==> config.mk <==
export PLATFORM = asap7
export DESIGN_NAME = bcd_counter_n
export DESIGN_NICKNAME = d
export VERILOG_FILES = /design/src/rtl/bcd_counter_n.sv
export SDC_FILE = /design/constraint.sdc
export NUM_CORES = 1
export LEC_CHECK = 0
export ABC_AREA = 1
export BUFFER_PORTS_ARGS = -buffer_cell BUFx2_ASAP7_75t_R
export CORE_MARGIN = 1
export CORE_UTILIZATION = 55
export CORNER = BC
export DETAILED_ROUTE_END_ITERATION = 7
export PLACE_DENSITY = 0.8
export SKIP_LAST_GASP = 1
export SLEW_MARGIN = 15
export SYNTH_ARGS = -nofsm -noshare
export SYNTH_HDL_FRONTEND = slang
export SYNTH_SLANG_ARGS = --single-unit
==> constraint.sdc <==
# times in ps, capacitances in fF
create_clock -name clk -period 420 [get_ports clk]
set_clock_uncertainty 10 [all_clocks]
set_input_delay 42 -clock clk [delete_from_list [all_inputs] [get_ports clk]]
set_output_delay 42 -clock clk [all_outputs]
set_load 5 [all_outputs]
==> src/rtl/bcd_counter_n.sv <==
// bcd_counter_n: cascadable N-decade up/down BCD counter with clear, load and wrap flag
module bcd_counter_n #(
  parameter int DIGITS  = 4,
  parameter bit UP_ONLY = 1'b0
) (
  input  logic                clk,
  input  logic                reset,
  input  logic                clr,
  input  logic                load,
  input  logic [4*DIGITS-1:0] load_val,
  input  logic                en,
  input  logic                up_dn,
  output logic [4*DIGITS-1:0] q,
  output logic                co,
  output logic                wrap
);
  logic [4*DIGITS-1:0] cnt_q, cnt_d;
  logic                wrap_q;
  logic                up;
  logic [DIGITS:0]     all9, all0;
  assign up      = UP_ONLY | up_dn;
  assign all9[0] = 1'b1;
  assign all0[0] = 1'b1;
  for (genvar k = 0; k < DIGITS; k++) begin : g_dig
    logic [3:0] d, ld, inc, dec;
    assign d  = cnt_q[4*k +: 4];
    assign ld = load_val[4*k +: 4] > 4'd9 ? 4'd0 : load_val[4*k +: 4];
    assign inc = d == 4'd9 ? 4'd0 : d + 4'd1;
    assign dec = d == 4'd0 ? 4'd9 : d - 4'd1;
    assign all9[k+1] = all9[k] & (d == 4'd9);
    assign all0[k+1] = all0[k] & (d == 4'd0);
    // all9[k]/all0[k] are the ripple enables from the lower decades
    assign cnt_d[4*k +: 4] = clr ? 4'd0 : load ? ld : !en ? d :
                             up ? (all9[k] ? inc : d) : (all0[k] ? dec : d);
  end
  assign co = en & ~clr & ~load & (up ? all9[DIGITS] : all0[DIGITS]);
  always_ff @(posedge clk or negedge reset) begin
    if (!reset) begin
      cnt_q  <= '0;
      wrap_q <= 1'b0;
    end else begin
      cnt_q  <= cnt_d;
      wrap_q <= co;
    end
  end
  assign q    = cnt_q;
  assign wrap = wrap_q;
endmodule

==> results.sh, run 1 <==
export IMPL_timing_critical_path_arrival_ps=223
export IMPL_worst_setup_hold_path_clk_slew_ps=24
export IMPL_synth_area_per_cell_sq_um=0.1139
export IMPL_drtAntennaViolNets=0
export IMPL_p_leak_nw=17.91
export IMPL_grt_ovfl_total=0
export IMPL_worst_ir_drop_vdd_v=0.002075
export IMPL_dp_final_hpwl_um=475.6
export IMPL_minimum_period_implied_by_the_final_worst_setup_slack_ps=274.7
export IMPL_wl_per_cell_um=1.592
export IMPL_fmax_mhz=3641
export IMPL_number_of_buffers_created_by_cts=3
export IMPL_tightestPinTransition_ps=102.1
export IMPL_design_core_area_sq_um=50.80
export IMPL_netlist_instances=256
export IMPL_final_count_of_negative_setup_slack_endpoints=0
export IMPL_multi_input_area_sq_um=19.99
export IMPL_period_share_pct=65.40
export IMPL_run_status="finished clean"
export IMPL_io_pins=40
export IMPL_synth_top_area_share_pct=22.10
export IMPL_post_layout_total_power_mw=0.2287
export IMPL_tritoncts="done"
export IMPL_drtPass1Iterations=3
export IMPL_worst_slack_ps=145.3
export IMPL_drt_initial_drc_count=46
export IMPL_worstHoldPathType="in -> async"
export IMPL_register_area_sq_um=6.444
export IMPL_clock_tree_buffer_depth=2
export IMPL_timing_setup_tns_ps=0
export IMPL_required_ps=368
export IMPL_drt_drc_violations_left=0
export IMPL_synth_top_cells_by_count="48 x NAND2x1, 29 x NOR2x1, 28 x INVx1"
export IMPL_maxCapViolCount=0
export IMPL_placed_cells=356
export IMPL_clock_sinks=17
export IMPL_wl_um=573
export IMPL_diodes=0
export IMPL_path_max_fanout=6
export IMPL_synthMostInstantiatedCell="NAND2x1"
export IMPL_io_buffer_count=39
export IMPL_critPathCaptureType="output pin"
export IMPL_yosysUniqueCellTypes=34
export IMPL_layout_cell_area_non_filler_sq_um=33.93
export IMPL_seq_area_frac_synth_pct=22.10
export IMPL_worst_skew_pair_late_latency_ps=34
export IMPL_place_congestion=0.5577
export IMPL_clock_tree_htree_level_count=1
export IMPL_cts_setup_buffers=0
export IMPL_fp_dieH_um=9.281
export IMPL_ctsResizeCount=0
export IMPL_grt_pass1_wl_um=957
export IMPL_final_max_slew_viol_count=0
export IMPL_hold_violations=0
export IMPL_initial_utilization_pct=57.40
export IMPL_grt_setup_unrepaired="no"
export IMPL_yosys_register_bits=17
export IMPL_cell_at_the_root_of_the_clock_tree="BUFx2"
export IMPL_avg_vias_per_cell=6.358
export IMPL_worstSetupPathType="reg -> out"
export IMPL_dp_worst_setup_slack_ps=180.7
export IMPL_synth_cell_area_sq_um=29.16
export IMPL_final_core_occ_pct=66.79
export IMPL_layout_drive_gt1_share_pct=27.60
export IMPL_synthesis_yosys_warnings=1
export IMPL_die_outline_area_sq_um=86.14
export IMPL_worst_hold_slack_ps=1.196
export IMPL_grt_max_degree=18
export IMPL_fp_row_count=26
export IMPL_synth_top_cells_by_area="DFFASRHQNx1 22%, NAND2x1 14%, OAI21x1 10%"
export IMPL_asyncSetResetFlopFracSynth_pct=100.0
export IMPL_detailed_place_area_sq_um=33.48
export IMPL_chip_width_um=9.281
export IMPL_final_instance_count_excl_fill=360
export IMPL_startpoint_type="flip-flop"
export IMPL_yosysTopAreaCell="DFFASRHQNx1"
export IMPL_routed_via_count=2289
export IMPL_cts_hold_fix_buffers=0
export IMPL_gr_util_all_layers_pct=8.532
export IMPL_synth_main_ff_cell="DFFASRHQNx1"
export IMPL_via_count_of_the_first_global_routing_pass=2171
export IMPL_nets=331
export IMPL_power_density_nw_per_um2=6742
export IMPL_worst_slew_margin_rel_pct=68.08
export IMPL_final_fill_count=281
export IMPL_syn_to_final_growth_pct=16.35
[cells in the final DEF (no fill, tap or decap), types with 4 or more instances in the layout]
| cell type | instances |
|---|---|
| NAND3x1 | 5 |
| OAI21x1 | 26 |
| AOI21x1 | 19 |
| OA21x2 | 4 |
| INVx1 | 28 |
| INVx2 | 7 |
| NOR2x1 | 29 |
| XOR2x2 | 7 |
| AND2x2 | 9 |
| AO21x1 | 18 |
| TIEHIx1 | 17 |
| NAND2x1 | 48 |
| BUFx2 | 42 |
| AND3x1 | 5 |
| DFFASRHQNx1 | 17 |
[state kept, by name (all words and copies together) (netlist names)]
name / flops
wrap: 1
q: 16
[cell families after synthesis]
group	share of synthesized area, %
and+or+nand+nor	36.70
other	0.1500
xor gates and xnor gates	3.850
buffers and inverters	9.200
DFF	22.10
AOI/OAI and AO/OA	28.00
[power breakdown]
group | switching [mW] | internal (mW) | total, mW
combinational | 0.0756 | 0.0463 | 0.122
sequential | 0.0110 | 0.0485 | 0.0595
clock | 0.0216 | 0.0258 | 0.0474
total | 0.108 | 0.121 | 0.229
[critical path, cell delays in order (launching register included)]
cell         delay, ps
DFFASRHQNx1         68
NAND2x2             22
NOR2x2              15
AND2x4              20
NAND2x2             10
NOR2x2              10
NAND2x1             11
AOI21x1              9
BUFx2               21
[final cells by class]
type | instances | area share, %
clock buffer | 4 | 1.332
inverter | 39 | 5.716
multi-input combinational | 192 | 58.92
sequential | 17 | 18.99
tap | 52 | 4.469
tie | 17 | 2.192
timing repair buffer | 39 | 8.380
[path summary, 6_finish.rpt]
| path | startpoint | endpoint | slack [ps] | depth (start not counted) |
|---|---|---|---|---|
| worst min register to register | q[1]$_DFFE_PN0P_ | q[1]$_DFFE_PN0P_ | 35 | 1 |
| worst max register to register | q[4]$_DFFE_PN0P_ | q[12]$_DFFE_PN0P_ | 207 | 8 |
| worst min-delay path | reset | q[5]$_DFFE_PN0P_ | 1 | 1 |
| min in group clk | en | wrap$_DFF_PN0_ | 17 | 3 |
| worst max-delay path | q[4]$_DFFE_PN0P_ | co | 145 | 8 |
| max in group asynchronous | reset | q[10]$_DFFE_PN0P_ | 386 | 1 |
[metal layers]
metal | global-route usage [%] | wire [um] | up-vias
M4 | 2.644 | 58 | 25
M7 | 0 | 0 | -
M2 | 19.80 | 218 | 1228
M1 | - | - | 912
M6 | 0 | 0 | 0
M5 | 2.170 | 18 | 0
M3 | 16.79 | 278 | 124
No activity file was read; power rests on OpenSTA's default activity.
==> run 2, diff against run 1 <==
==> constraint.sdc (replaced) <==
# times in ps, capacitances in fF
create_clock -name clk -period 280 [get_ports clk]
set_clock_uncertainty 10 [all_clocks]
set_input_delay 28 -clock clk [delete_from_list [all_inputs] [get_ports clk]]
set_output_delay 28 -clock clk [all_outputs]
set_load 5 [all_outputs]
==> run 2 against run 1 <==
Highest routed layer unchanged. Sequential share of layout area fell by 0.17 points. Via count fell by 0.48%. Sequential cell count did not move. Critical path depth did not move. Critical path type unchanged. Global-route usage barely moved. Critical endpoint unchanged. Register-to-register slack got worse by 140 ps. Worst setup slack got worse by 120 ps. Wire length fell by 0.52%. Clock-buffer cell count did not move. Non-clock buffer count rose by 4. Combinational power rose by 51%.
==> results.sh, run 2 (synthesis results as in run 1) <==
export IMPL_critical_path_slowest_cell="DFFASRHQNx1"
export IMPL_run_status="finished clean"
export IMPL_required_ps=242
export IMPL_grt_ovfl_total=0
export IMPL_worst_path_dominant_cell_family="simple AND/OR/NAND/NOR gates"
export IMPL_power_density_nw_per_um2=10040
export IMPL_period_share_pct=92.55
export IMPL_grt_use_m4_pct=2.455
export IMPL_routed_via_count=2278
export IMPL_startpoint_type="flip-flop"
export IMPL_clock_sinks=17
export IMPL_drtPass1Iterations=4
export IMPL_gr_util_all_layers_pct=8.552
export IMPL_cp_slowest_stage_delay_ps=67
export IMPL_grt_pass1_wl_um=962
export IMPL_p_leak_nw=18.11
export IMPL_grt_max_degree=17
export IMPL_grt_use_m2_pct=19.84
export IMPL_fp_row_count=26
export IMPL_avg_vias_per_cell=6.258
export IMPL_maxCapViolCount=0
export IMPL_io_pins=40
export IMPL_clock_tree_buffer_depth=2
export IMPL_tightestPinTransition_ps=76.91
export IMPL_layout_commonest_cell="NAND2x1"
export IMPL_chip_width_um=9.281
export IMPL_path_buf_inv=1
export IMPL_worstHoldPathType="in -> reg"
export IMPL_design_core_area_sq_um=50.80
export IMPL_cts_hold_fix_buffers=3
export IMPL_m3_global_route_usage_pct=16.76
export IMPL_drtAntennaViolNets=0
export IMPL_wl_um=570
export IMPL_layout_cell_area_non_filler_sq_um=34.23
export IMPL_worst_slew_margin_rel_pct=75.97
export IMPL_wl_m4_um=66
export IMPL_placed_cells=357
export IMPL_grt_busiest_layer="M2"
export IMPL_syn_to_final_growth_pct=17.40
export IMPL_final_instance_count_excl_fill=364
export IMPL_via_count_of_the_first_global_routing_pass=2197
export IMPL_final_count_of_negative_setup_slack_endpoints=0
export IMPL_drt_drc_violations_left=0
export IMPL_largest_register_ffs=16
export IMPL_critical_path_cell_chain="NAND2x2 > NOR2x2 > AND2x4 > NAND2x2 > NOR2x2 > NAND2x1 > AOI21x1 > BUFx2"
export IMPL_dr_wl_m3_um=269
export IMPL_worstSetupPathType="reg -> out"
export IMPL_dp_final_hpwl_um=462
export IMPL_layout_drive_gt1_share_pct=28.53
export IMPL_nets=335
export IMPL_initial_utilization_pct=57.40
export IMPL_cell_at_the_root_of_the_clock_tree="BUFx2"
export IMPL_worst_ir_drop_vdd_v=0.002578
export IMPL_detailed_place_area_sq_um=33.56
export IMPL_diodes=0
export IMPL_most_common_layout_cells="48 x NAND2x1, 45 x BUFx2, 29 x NOR2x1"
export IMPL_io_buffer_count=39
export IMPL_tritoncts="done"
export IMPL_wl_per_cell_um=1.566
export IMPL_worst_setup_hold_path_clk_slew_ps=26
export IMPL_minimum_period_implied_by_the_final_worst_setup_slack_ps=259.1
export IMPL_critPathCaptureType="output pin"
export IMPL_worst_skew_pair_late_latency_ps=35
export IMPL_hold_violations=0
export IMPL_die_outline_area_sq_um=86.14
export IMPL_fp_dieH_um=9.281
export IMPL_m2Wirelength_um=215
export IMPL_ctsResizeCount=0
export IMPL_cts_setup_buffers=0
export IMPL_timing_setup_tns_ps=0
export IMPL_path_max_fanout=6
export IMPL_place_congestion=0.5562
export IMPL_grt_setup_unrepaired="no"
export IMPL_clock_tree_htree_level_count=1
export IMPL_fmax_mhz=3859
export IMPL_timing_critical_path_arrival_ps=221
export IMPL_drt_initial_drc_count=37
export IMPL_number_of_buffers_created_by_cts=3
export IMPL_final_max_slew_viol_count=0
export IMPL_final_fill_count=319
run 2: changes by cell type in the layout (fill, tap and decap cells not counted), sizes merged:
cell / delta
BUF: +4
run 2: final timing paths:
path | start | end | slack (ps) | cells after the start
max | q[4]$_DFFE_PN0P_ | co | 21 | 8
min | en | wrap$_DFF_PN0_ | 2 | 3
max reg2reg | q[4]$_DFFE_PN0P_ | q[12]$_DFFE_PN0P_ | 68 | 8
min reg2reg | q[1]$_DFFE_PN0P_ | q[1]$_DFFE_PN0P_ | 36 | 1
max in group asynchronous | reset | q[7]$_DFFE_PN0P_ | 215 | 4
min in group asynchronous | reset | q[2]$_DFFE_PN0P_ | 2 | 3
run 2: metal layers:
layer  vias to the layer above  part of all wire [%]
M7                           -                     0
M1                         920                     -
M2                        1214                    38
M5                           0                   3.5
M6                           0                     0
M4                          21                    12
M3                         123                    47
run 2: through the flow:
stage	worst slack (ps)	hold WS, ps	power [mW]	utilization [%]
after floorplan	86.80	1.097	0.2445	-
after global placement	64.51	26.24	0.2725	66.07
after detailed placement	62.09	26.26	0.2734	66.07
after CTS	20.73	1.981	0.3448	67.39
after global routing	13.98	2.477	0.3557	67.39
final	20.86	2.268	0.3438	67.39
run 2: power breakdown:
| group | leakage [nW] | switching [mW] | internal (mW) |
|---|---|---|---|
| sequential | 1.81 | 0.0162 | 0.0728 |
| clock | 0.359 | 0.0324 | 0.0386 |
| combinational | 15.9 | 0.114 | 0.0703 |
| total | 18.1 | 0.162 | 0.182 |
run 2: layout make-up:
class	count	area (sq um)	area share (%)
Timing Repair Buffer	43	3.149	9.199
Tie cell	17	0.7436	2.172
Inverter	39	1.939	5.664
Clock buffer	4	0.4520	1.320
Sequential cell	17	6.444	18.82
Multi-Input combinational cell	192	19.99	58.39
Tap cell	52	1.516	4.429
run 2: worst register-to-register path: cells and delay by family (launching register included):
family / cells / stage delay [ps]
AO/OA/AOI/OAI: 1 / 23
flip-flops: 1 / 67
AND/OR/NAND/NOR: 7 / 101
==> run 3, diff against run 2 <==
--- a/config.mk
+++ b/config.mk
@@ -7,11 +7,10 @@
 export LEC_CHECK = 0
 export ABC_AREA = 1
 export BUFFER_PORTS_ARGS = -buffer_cell BUFx2_ASAP7_75t_R
-export CORE_MARGIN = 1
-export CORE_UTILIZATION = 55
+export CORE_UTILIZATION = 29
 export CORNER = BC
 export DETAILED_ROUTE_END_ITERATION = 7
-export PLACE_DENSITY = 0.8
+export PLACE_DENSITY_LB_ADDON = 0.1
 export SKIP_LAST_GASP = 1
 export SLEW_MARGIN = 15
 export SYNTH_ARGS = -nofsm -noshare
==> run 3 against run 2 <==
Clock-buffer cell count unchanged. Via count down 0.22%. First-iteration DRC count down 11%. Largest power group unchanged. Highest routed layer unchanged.
==> results.sh, run 3 (synthesis results as in run 1) <==
export IMPL_run_status="finished clean"
export IMPL_diodes=0
export IMPL_largest_register_ffs=16
export IMPL_worstHoldPathType="in -> async"
export IMPL_power_combinational_fraction_pct=56.6
export IMPL_clkPwrFrac_pct=15.9
export IMPL_number_of_buffers_created_by_cts=3
export IMPL_tightestPinTransition_ps=76.50
export IMPL_routed_via_count=2273
export IMPL_startpoint_type="flip-flop"
export IMPL_timing_critical_path_arrival_ps=222
export IMPL_most_common_layout_cells="48 x NAND2x1, 46 x BUFx2, 29 x NOR2x1"
export IMPL_chip_width_um=12.03
export IMPL_grt_setup_unrepaired="no"
export IMPL_internal_power_mw=0.1621
export IMPL_worstSetupPathType="reg -> out"
export IMPL_m2Wirelength_um=288
export IMPL_grt_max_degree=17
export IMPL_fmax_mhz=3840
export IMPL_cell_at_the_root_of_the_clock_tree="BUFx2"
export IMPL_wl_per_cell_um=1.724
export IMPL_tritoncts="done"
export IMPL_grt_ovfl_total=0
export IMPL_io_pins=40
export IMPL_wl_m4_um=48
export IMPL_worst_skew_pair_late_latency_ps=34
export IMPL_fp_dieH_um=12.03
export IMPL_die_outline_area_sq_um=144.6
export IMPL_drt_initial_drc_count=33
export IMPL_syn_to_final_growth_pct=18.85
export IMPL_p_leak_nw=17.92
export IMPL_required_ps=242
export IMPL_worst_setup_hold_path_clk_slew_ps=25
export IMPL_dr_wl_m3_um=306
export IMPL_final_count_of_negative_setup_slack_endpoints=0
export IMPL_power_sequential_fraction_pct=27.6
export IMPL_gr_util_all_layers_pct=5.642
export IMPL_initial_utilization_pct=30.03
export IMPL_worstRegToRegCells=8
export IMPL_minimum_period_implied_by_the_final_worst_setup_slack_ps=260.4
export IMPL_grt_pass1_wl_mm=1.071
export IMPL_final_fill_count=549
export IMPL_design_core_area_sq_um=97.10
export IMPL_period_share_pct=92.99
export IMPL_drtPass1Iterations=3
export IMPL_clock_tree_buffer_depth=2
export IMPL_layout_drive_gt1_share_pct=28.53
export IMPL_clock_tree_htree_level_count=1
export IMPL_nets=335
export IMPL_drt_drc_violations_left=0
export IMPL_hold_violations=0
export IMPL_final_max_slew_viol_count=0
export IMPL_clock_sinks=17
export IMPL_power_density_nw_per_um2=9370
export IMPL_io_buffer_count=39
export IMPL_dp_final_hpwl_um=552.3
export IMPL_via_count_of_the_first_global_routing_pass=2278
export IMPL_regToRegEndpoint="q[14]$_DFFE_PN0P_"
export IMPL_wl_um=662
export IMPL_path_max_fanout=6
export IMPL_worst_slew_margin_rel_pct=76.10
export IMPL_final_core_occ_pct=35.69
export IMPL_maxCapViolCount=0
export IMPL_fp_row_count=36
export IMPL_timing_setup_tns_ps=0
export IMPL_cts_setup_buffers=0
export IMPL_drtAntennaViolNets=0
export IMPL_crit_reg2reg_launch="q[4]$_DFFE_PN0P_"
export IMPL_critPathCaptureType="output pin"
export IMPL_net_switching_power_mw=0.1626
export IMPL_rrSetupSlack_ps=71
export IMPL_avg_vias_per_cell=5.919
export IMPL_sw_frac_of_total_pct=50.07
export IMPL_worst_ir_drop_vdd_v=0.001926
export IMPL_layout_commonest_cell="NAND2x1"
export IMPL_place_congestion=0.5345
[run 3: power groups by stage]
stage / registers [mW] / logic, mW / clock network [mW]
final: 0.0895 / 0.184 / 0.0515
after CTS: 0.0895 / 0.185 / 0.0531
after global routing: 0.0904 / 0.193 / 0.0554
after detailed placement: 0.0916 / 0.184 / 0
after floorplan: 0.0860 / 0.158 / 0
after global placement: 0.0916 / 0.185 / 0
[run 3: how the worst max path moves through the flow]
stage,slack (ps),to,startpoint
2_1_floorplan,87,co,q[2]$_DFFE_PN0P_
3_3_place_gp,62,co,q[4]$_DFFE_PN0P_
3_5_place_dp,61,co,q[4]$_DFFE_PN0P_
4_1_cts,18,co,q[4]$_DFFE_PN0P_
5_1_grt,11,co,q[4]$_DFFE_PN0P_
6_report,20,co,q[4]$_DFFE_PN0P_
[run 3: routing by layer]
layer  up-vias  GRT usage [%]  part of all wire [%]
M7           -              0                     0
M6           0              0                     0
M5           0          1.431                   2.9
M4          23          1.548                   7.3
M3          86          10.95                    46
M2        1244          13.51                    44
M1         920              -                     -
[run 3: area by class of cell]
class | count | area (sq um) | share of cell area, %
tie cells | 17 | 0.7436 | 2.146
inverters | 39 | 1.939 | 5.595
repair buffers | 43 | 3.149 | 9.087
multi-input cells | 192 | 19.99 | 57.68
well taps | 72 | 2.100 | 6.058
flip-flops and latches | 17 | 6.444 | 18.59
clock buffers | 4 | 0.2916 | 0.8414
[run 3: stage by stage]
step	power, mW	cell area, sq um	cells	hold WS [ps]	setup slack [ps]
after floorplan	0.2445	29.86	272	1.097	86.80
after global placement	0.2763	34.15	377	27.31	61.96
after detailed placement	0.2757	34.15	377	27.24	60.64
after CTS	0.3280	34.66	384	3.835	18.41
after global routing	0.3386	34.66	384	3.648	11.47
final	0.3247	34.66	384	3.765	19.62
[run 3: critical path, cell delays in order, from the launching register on]
cell	delay (ps)
DFFASRHQNx1	67
NAND2x2	22
NOR2x2	15
AND2x4	20
NAND2x2	10
NOR2x2	10
NAND2x1	11
AOI21x1	10
BUFx2	22
[run 3: what timing repair did]
item	in CTS	in global routing
hold buffers	3	0
resized for setup	0	0
hold endpoints to repair	17	0
